===== src/rtl/mult_ctrl_pkg.sv =====
// Shared state encoding for the shift-and-add multiplier control FSM.
package mult_ctrl_pkg;

    localparam int unsigned STATE_W = 2;

    typedef enum logic [STATE_W-1:0] {
        S_IDLE  = 2'd0,
        S_ADDSH = 2'd1,
        S_SHIFT = 2'd2,
        S_DONE  = 2'd3
    } state_t;

endpackage


===== src/rtl/mult_control.sv =====
// Control FSM for a sequential shift-and-add multiplier (Load, Add, Shift, Done).
// Optional debug port State[1:0] when MULT_CTRL_STATE_OUT_EN is defined.
module mult_control
    import mult_ctrl_pkg::*;
(
    input  logic Clk,
    input  logic Rst,
    input  logic St,
    input  logic M,
    input  logic K,
    output logic Idle,
    output logic Load,
    output logic Ad,
    output logic Sh,
    output logic Done
`ifdef MULT_CTRL_STATE_OUT_EN
    ,
    output logic [STATE_W-1:0] State
`endif
);

    state_t state;
    state_t state_nxt;

    // State register; reset wins over any in-flight operation.
    always_ff @(posedge Clk) begin
        if (Rst) begin
            state <= S_IDLE;
        end else begin
            state <= state_nxt;
        end
    end

`ifdef MULT_CTRL_STATE_OUT_EN
    assign State = STATE_W'(state);
`endif

    // Mealy next-state and output decode; reset forces the idle indication.
    always_comb begin
        state_nxt = S_IDLE;
        Idle      = 1'b0;
        Load      = 1'b0;
        Ad        = 1'b0;
        Sh        = 1'b0;
        Done      = 1'b0;

        if (Rst) begin
            Idle = 1'b1;
        end else begin
            case (state)
                S_IDLE: begin
                    Idle = 1'b1;
                    if (St) begin
                        Load      = 1'b1;
                        state_nxt = S_ADDSH;
                    end else begin
                        state_nxt = S_IDLE;
                    end
                end
                S_ADDSH: begin
                    if (M) begin
                        Ad        = 1'b1;
                        state_nxt = S_SHIFT;
                    end else begin
                        Sh        = 1'b1;
                        state_nxt = K ? S_DONE : S_ADDSH;
                    end
                end
                S_SHIFT: begin
                    Sh        = 1'b1;
                    state_nxt = K ? S_DONE : S_ADDSH;
                end
                S_DONE: begin
                    Done      = 1'b1;
                    state_nxt = S_IDLE;
                end
                default: begin
                    state_nxt = S_IDLE;
                end
            endcase
        end
    end

endmodule


===== config.mk =====
export PLATFORM = ihp-sg13g2
export DESIGN_NAME = mult_control
export DESIGN_NICKNAME = d
export VERILOG_FILES = /design/src/rtl/mult_ctrl_pkg.sv /design/src/rtl/mult_control.sv
export SDC_FILE = /design/constraint.sdc
export NUM_CORES = 1
export LEC_CHECK = 0
export BUFFER_PORTS_ARGS = -buffer_cell sg13g2_buf_2
export CAP_MARGIN = 20
export CORE_AREA = 20 20 83 86
export CTS_BUF_LIST = sg13g2_buf_8
export DETAILED_ROUTE_END_ITERATION = 16
export DIE_AREA = 0 0 103 106
export GPL_TIMING_DRIVEN = 0
export SLEW_MARGIN = 20
export SYNTH_ARGS = -nofsm -noshare
export SYNTH_HDL_FRONTEND = slang
export SYNTH_SLANG_ARGS = --single-unit

===== constraint.sdc =====
create_clock -name Clk -period 0.8 [get_ports Clk]
set_input_delay 0.16 -clock Clk [delete_from_list [all_inputs] [get_ports Clk]]
set_output_delay 0.16 -clock Clk [all_outputs]
set_load 0.02 [all_outputs]

==> results of run 1 <==
## power by group through the flow
stage | clock network [mW] | registers, mW | logic, mW
floorplan | 0 | 0.151 | 0.0280
global placement | 0 | 0.152 | 0.0488
detailed placement | 0 | 0.152 | 0.0502
CTS | 0.333 | 0.154 | 0.0681
global route | 0.345 | 0.155 | 0.0787
finish | 0.330 | 0.154 | 0.0720
## per-stage QoR
stage,worst slack [ns],TNS (ns),utilization [%],cell area [um2]
after floorplan,0.03410,0,-,263.1
after global placement,0.04571,0,9.135,344.7
after detailed placement,0.04188,0,9.135,344.7
after CTS,-0.01780,-0.04444,13.27,500.8
after global routing,-0.08027,-0.2703,13.46,508.0
final,-0.03378,-0.09212,13.46,508.0
## synthesized netlist by cell type
master    n
inv_1     4
a21oi_1   3
o21ai_1   3
dfrbpq_1  2
nor4_1    2
and3_1    1
nand2_1   1
nand2_2   1
nand3_1   1
nor2b_2   1
tiehi     1
## cell type report
cell class	count	area, um2	area share (%)
timing repair buffer	17	154.2	30.36
multi-input combinational	13	145.2	28.57
sequential	2	101.6	20.00
clock buffer	3	70.76	13.93
inverter	4	21.77	4.286
tie	2	14.52	2.857
## layout by cell type (no fill, tap or decap), types with 2 or more instances in the layout
cell,n
buf_1,8
buf_2,8
a21oi_1,2
dfrbpq_2,2
buf_8,4
o21ai_1,3
tiehi,2
inv_1,4
## timing repair
item / in CTS / in global routing
pin swaps: 1 / 0
endpoints found under the setup margin: 3 / 5
gates resized for setup: 5 / 0
setup buffers: 7 / 1
## logic make-up (layout without fill, tap and decap cells)
logic type | Yosys count | after routing | synth area share [%]
simple gates | 7 | 7 | 29.08
buf+inv | 4 | 24 | 8.511
compound gates | 6 | 6 | 21.28
flops | 2 | 2 | 38.30
other cells | 1 | 2 | 2.837
## how the worst max path moves through the flow
stage	slack (ns)	depth (start not counted)	end	start
2_1_floorplan	0.03	2	Ad	state[0]$_SDFF_PP0_
3_3_place_gp	0.05	4	Sh	state[0]$_SDFF_PP0_
3_5_place_dp	0.04	4	Sh	state[0]$_SDFF_PP0_
4_1_cts	-0.02	4	Sh	state[0]$_SDFF_PP0_
5_1_grt	-0.08	7	state[0]$_SDFF_PP0_	state[0]$_SDFF_PP0_
6_report	-0.03	7	state[0]$_SDFF_PP0_	state[0]$_SDFF_PP0_
## layer usage
| layer | vias to the layer above | routed length (um) | part of all wire, % | GRT usage [%] |
|---|---|---|---|---|
| Metal5 | - | 0 | 0 | 0 |
| Metal4 | 0 | 8 | 0.89 | 0 |
| Metal3 | 4 | 494 | 55 | 2.238 |
| Metal1 | 111 | - | - | - |
| Metal2 | 83 | 390 | 44 | 3.034 |
==> out/metrics.csv, run 1 <==
metric,value,unit
status,finished with violations,
violations,setup timing,
grt_overflow,0,
first_global_vias,218,
hold_buffers,0,
drv_fanout,0,
grt_start_max_net_pins,9,
clk_pin_slew,0.02,ns
synth_top_area_share,38.30,%
relSlewSlack,94.96,%
fp.coreArea,3774,um2
power_density,1095,nW/um2
intPower,0.4555,mW
grtUsageTotal,1.291,%
clk_latency,0.12,ns
cpMostUsedCell,buf_1,
clock_path_buffers,2,
cp_slowest_cell,dfrbpq_2,
r2r_setup_slack,-0.03,ns
synth.distinct_cells,11,
die_x,103,um
cts_tree,built,
dr.pass1.iters,2,
finalSetupViolations,4,
start_util,6.779,%
cts_made_buffers,3,
cp-end-kind,flop,
synth_area_per_cell,12.79,um2
dieArea,10920,um2
netlist_instances,20,
fin_nets,48,
yosysSeqAreaShare,38.30,%
skew,0.0007704,ns
p_sw_share,18.08,%
synth_area_leaders,"dfrbpq_1 (38%), a21oi_1 (11%), o21ai_1 (11%), inv_1 (8.5%), nor4_1 (8.5%)",
power_leakage,205.8,nW
cts-htree-levels,1,
root_buffer,buf_8,
holdPathEnd,state[0]$_SDFF_PP0_,
num_antenna_cells,0,
nFillCells,289,
period_share,104.2,%
reg2reg_from,state[0]$_SDFF_PP0_,
io_buffers,9,
cts_sinks,2,
synth-warning-count,1,
p_switching,0.1006,mW
reg2reg_depth,7,
row_count,16,
worst-path-max-fanout,4,
die_y,106,um
power.clock.fraction,59.4,%
yosysTopAreaCell,dfrbpq_1,
drt_iter0_markers,10,
seq_power_share,27.6,%
netlist_area,255.8,um2
place_hpwl,622.8,um
largest_reg_flops,2,
grt_pass1_wl,1332,um
r2r_end,state[0]$_SDFF_PP0_,
grt_setup_unrepaired,yes,
maxSlewViolCount,0,
cp-start-kind,flop,
fmax,1199,MHz
crit_family,buffers and inverters,
wl,894,um
power.total,0.5562,mW
hold_start,Rst,
worstPathCellList,nor2b_2 > nand2_2 > buf_1 > buf_1 > buf_1 > buf_1 > a21oi_1,
via_count,198,
place_congestion,0.4968,
fin_cells,41,
finalHoldViolations,0,
syn2layout_area_growth,98.58,%
critPathArrivalTime,0.83,ns
drc_errors,0,
regMostFlops,state,
ios,10,
ir_drop,2.843,mV
cp_data_required_time,0.79,ns
slowest_delay,0.19,ns
antenna_found_initial,0,
reg.largest.list,state x2,
via_per_inst,4.829,
period_needed,0.8338,ns
cap_viol_max_count,0,
antenna_left,0,
taps,0,
fin_ws,-0.03378,ns
hold_slack,0.2165,ns
final_layout_size_suffix_gt1_share,43.90,%
ys_seq_elements,2,
path_class,reg -> reg,
min_path_cells,2,
worstMarginPinSlew,0.1265,ns
hold_path.class,in -> reg,
wl_per_cell,21.80,um
power_frac_comb,13.0,%
path_buf_inv,4,
placedCellCount,30,
(Power assumes the default switching activity.)
==> run 2, diff against run 1 <==
- CTS_BUF_LIST: sg13g2_buf_8 -> not set
==> run 2 against run 1 <==
Against the previous run: the run still ends with setup timing unresolved; register-to-register slack about the same; fmax decreased by 1.9%; critical path depth decreased by 4; core utilization decreased by 1.2 points; sequential power about the same; final cell count unchanged.
==> out/metrics.csv, run 2 (synthesized netlist as in run 1, its figures left out) <==
metric,value,unit
ir_drop,1.068,mV
status,finished with violations,
final_util,12.31,%
fmax,1176,MHz
dpl-instance-area,344.7,um2
reg2reg_depth,7,
maxSlewViolCount,0,
place_worst_setup_slack,0.04188,ns
worstPathCellList,buf_1 > nor4_1 > buf_2,
place_hpwl,622.8,um
via_per_inst,4.878,
finalSetupViolations,4,
cp_data_required_time,0.64,ns
die_y,106,um
metal3_usage,2.172,%
root_buffer,buf_2,
first_global_vias,212,
top_usage_layer,Metal2,
fp.coreArea,3774,um2
period_share,106.3,%
antenna_left,0,
grt_overflow,0,
dieArea,10920,um2
fin_cells,41,
die_x,103,um
power_leakage,206.6,nW
final_layout_size_suffix_gt1_share,43.90,%
reg.largest.list,state x2,
final.setup.tns,-0.1556,ns
p_sw_share,23.71,%
grtUsageTotal,1.243,%
num_antenna_cells,0,
power_frac_comb,21.5,%
slowest_delay,0.19,ns
layout_common_cells,"buf_2 (11), buf_1 (8), inv_1 (4)",
power_density,718.4,nW/um2
metal2_usage,2.897,%
syn2layout_area_growth,81.56,%
power.total,0.3337,mW
skew,0.0003441,ns
cts_sinks,2,
cts_tree,built,
taps,0,
cp-start-kind,flop,
cp_slowest_cell,dfrbpq_2,
p_switching,0.07912,mW
regMostFlops,state,
finalHoldViolations,0,
ios,10,
wl,910,um
power.clock.fraction,32.5,%
largest_reg_flops,2,
period_needed,0.8503,ns
worstMarginPinSlew,0.1348,ns
path_class,reg -> out,
final_common_cell,buf_2,
drc_errors,0,
via_count,200,
grt_pass1_wl,1296,um
critPathArrivalTime,0.69,ns
worst-path-max-fanout,4,
clk_latency,0.13,ns
hold_buffers,0,
violations,setup timing,
dr.pass1.iters,4,
hold_slack,0.2028,ns
min_path_cells,2,
clk_pin_slew,0.02,ns
fin_nets,48,
hold_path.class,in -> reg,
io_buffers,9,
relSlewSlack,94.62,%
cp-end-kind,output port,
fin_ws,-0.05028,ns
cap_viol_max_count,0,
cts-htree-levels,1,
wl_per_cell,22.20,um
start_util,6.779,%
cts_made_buffers,3,
place_congestion,0.4968,
drt_iter0_markers,6,
intPower,0.2544,mW
grt_setup_unrepaired,yes,
clock_path_buffers,2,
grt_start_max_net_pins,9,
seq_power_share,46.0,%
gr-usage-metal4,0,%
stdcell_area,464.5,um2
antenna_found_initial,0,
row_count,16,
placedCellCount,30,
drv_fanout,0,
==> run 2: worst max-delay path: cells and delay by family, from the launching register on <==
| family | cells | cell delay, ns |
|---|---|---|
| buffers and inverters | 2 | 0.21 |
| flip-flops | 1 | 0.19 |
| AND/OR/NAND/NOR | 1 | 0.16 |
==> run 2: area by class of cell <==
class / count / area [um2]
timing repair buffer: 17 / 154.2
sequential: 2 / 101.6
fill: 293 / 3309
multi-input combinational: 13 / 145.2
clock buffer: 3 / 27.22
inverter: 4 / 21.77
tie: 2 / 14.52
==> run 2: per-layer routing <==
metal	routed length, um	vias to the layer above
Metal4	0	0
Metal1	-	111
Metal5	0	-
Metal3	520	0
Metal2	389	89
==> run 2: timing repair <==
action,4_1_cts,5_1_grt
pin swaps,1,0
endpoints found under the setup margin,3,5
resized for setup,5,0
setup buffers,7,1
==> run 2: final timing paths <==
check / start / endpoint / slack [ns]
max reg2reg: state[0]$_SDFF_PP0_ / state[0]$_SDFF_PP0_ / -0.04
min reg2reg: state[1]$_SDFF_PP0_ / state[1]$_SDFF_PP0_ / 0.37
min: Rst / state[0]$_SDFF_PP0_ / 0.20
max: state[0]$_SDFF_PP0_ / Load / -0.05
==> run 2: power by group through the flow <==
stage	combinational (mW)	sequential, mW	clock (mW)
floorplan	0.0280	0.151	0
global placement	0.0488	0.152	0
detailed placement	0.0502	0.152	0
CTS	0.0680	0.153	0.110
global route	0.0786	0.155	0.120
finish	0.0717	0.153	0.109
==> run 3, diff against run 2 <==
- CELL_PAD_IN_SITES_DETAIL_PLACEMENT: not set -> 0
- CELL_PAD_IN_SITES_GLOBAL_PLACEMENT: not set -> 1
- PLACE_DENSITY_LB_ADDON: not set -> 0.1
==> run 3 against run 2 <==
Against the previous run: the flow still finishes with violations (setup timing); critical path type unchanged; die area did not move; largest cell class unchanged; global-route usage is essentially flat; clock skew about the same.
==> out/metrics.csv, run 3 (synthesized netlist as in run 1, its figures left out) <==
metric,value,unit
final_util,12.98,%
maxSlewViolCount,0,
reg.largest.list,state x2,
relSlewSlack,94.85,%
die_y,106,um
critPathArrivalTime,0.66,ns
worstPathCellList,nor2b_2 > nand2_2 > a21oi_2 > buf_2,
grt_setup_unrepaired,yes,
cp_slowest_cell,dfrbpq_2,
power.total,0.3317,mW
antenna_left,0,
antenna_found_initial,0,
worstMarginPinSlew,0.1292,ns
row_count,16,
slowest_delay,0.19,ns
largest_reg_flops,2,
taps,0,
grtUsageTotal,1.194,%
ios,10,
grt_pass1_wl,1216,um
hold_buffers,0,
via_per_inst,4.429,
violations,setup timing,
place_congestion,0.4839,
layout_common_cells,"buf_2 (11), buf_1 (9), inv_1 (3), o21ai_1 (3)",
final_common_cell,buf_2,
hold_path.class,in -> reg,
wl_per_cell,20.45,um
status,finished with violations,
path_class,reg -> out,
first_global_vias,192,
clk_latency,0.13,ns
drv_fanout,0,
start_util,6.779,%
cts_made_buffers,3,
cts-htree-levels,1,
fp.coreArea,3774,um2
worst-path-max-fanout,4,
root_buffer,buf_2,
intPower,0.2542,mW
p_switching,0.07735,mW
ir_drop,3.977,mV
cts_tree,built,
drc_errors,0,
dr.pass1.iters,2,
nFillCells,298,
fin_ws,-0.02361,ns
cts_sinks,2,
die_x,103,um
cap_viol_max_count,0,
regMostFlops,state,
grt_overflow,0,
clk_pin_slew,0.02,ns
power_density,677.2,nW/um2
cp_data_required_time,0.64,ns
seq_power_share,46.3,%
wl,859,um
finalHoldViolations,0,
fin_nets,49,
num_antenna_cells,0,
via_count,186,
p_sw_share,23.32,%
io_buffers,9,
clock_path_buffers,2,
power.clock.fraction,31.9,%
power_leakage,205.1,nW
period_needed,0.8236,ns
power_frac_comb,21.8,%
cp-end-kind,output port,
syn2layout_area_growth,91.49,%
place_hpwl,639.6,um
final_layout_size_suffix_gt1_share,50.00,%
grt_start_max_net_pins,8,
period_share,103.0,%
drt_iter0_markers,13,
dieArea,10920,um2
cp-start-kind,flop,
skew,0.0005711,ns
finalSetupViolations,1,
fmax,1214,MHz
[run 3: changes by cell type in the layout (fill, tap and decap cells not counted), sizes merged]
cell  change
buf       +1
[run 3: metal layers]
layer	up-vias	GRT usage (%)	wire, um
Metal2	75	3.034	470
Metal5	-	0	0
Metal3	0	1.909	389
Metal1	111	-	-
Metal4	0	0	0
[run 3: power by group through the flow]
stage,Sequential [mW],Clock (mW),Combinational [mW]
floorplan,0.151,0,0.0280
global placement,0.154,0,0.0507
detailed placement,0.153,0,0.0499
CTS,0.154,0.111,0.0641
global route,0.155,0.121,0.0801
finish,0.154,0.106,0.0722
[run 3: what timing repair did]
action | 4_1_cts | 5_1_grt
endpoints found under the setup margin | 4 | 6
pin swaps | 1 | 1
setup buffers | 8 | 2
resized for setup | 4 | 4
[run 3: cell type report]
class                      count  area (um2)  share of cell area [%]
tie                            2       14.52                   2.963
timing repair buffer          18       161.5                   32.96
clock buffer                   3       27.22                   5.556
multi-input combinational     13       161.5                   32.96
inverter                       4       23.59                   4.815
sequential                     2       101.6                   20.74
[run 3: worst paths after layout]
kind / start / end / slack, ns / depth (start not counted)
worst min-delay path: Rst / state[0]$_SDFF_PP0_ / 0.21 / 2
worst min register to register: state[0]$_SDFF_PP0_ / state[1]$_SDFF_PP0_ / 0.37 / 3
worst max-delay path: state[0]$_SDFF_PP0_ / Sh / -0.02 / 4
worst max register to register: state[0]$_SDFF_PP0_ / state[1]$_SDFF_PP0_ / 0.04 / 6
[run 3: per-stage QoR]
stage | hold WS [ns] | std cells | instance area, um2 | TNS (ns) | setup slack [ns]
after floorplan | 0.2127 | 21 | 263.1 | 0 | 0.03410
after CTS | 0.2000 | 41 | 440.9 | -0.09732 | -0.04268
after detailed placement | 0.3297 | 30 | 344.7 | 0 | 0.03782
after global placement | 0.3334 | 30 | 344.7 | 0 | 0.02488
after global routing | 0.2070 | 42 | 489.9 | -0.2218 | -0.06724
final | 0.2077 | 42 | 489.9 | -0.02361 | -0.02361
[run 3: critical path, delay by kind of cell, from the launching register on]
family / cells / cell delay (ns)
compound gates: 1 / 0.06
buf+inv: 1 / 0.10
flops: 1 / 0.19
simple gates: 2 / 0.18
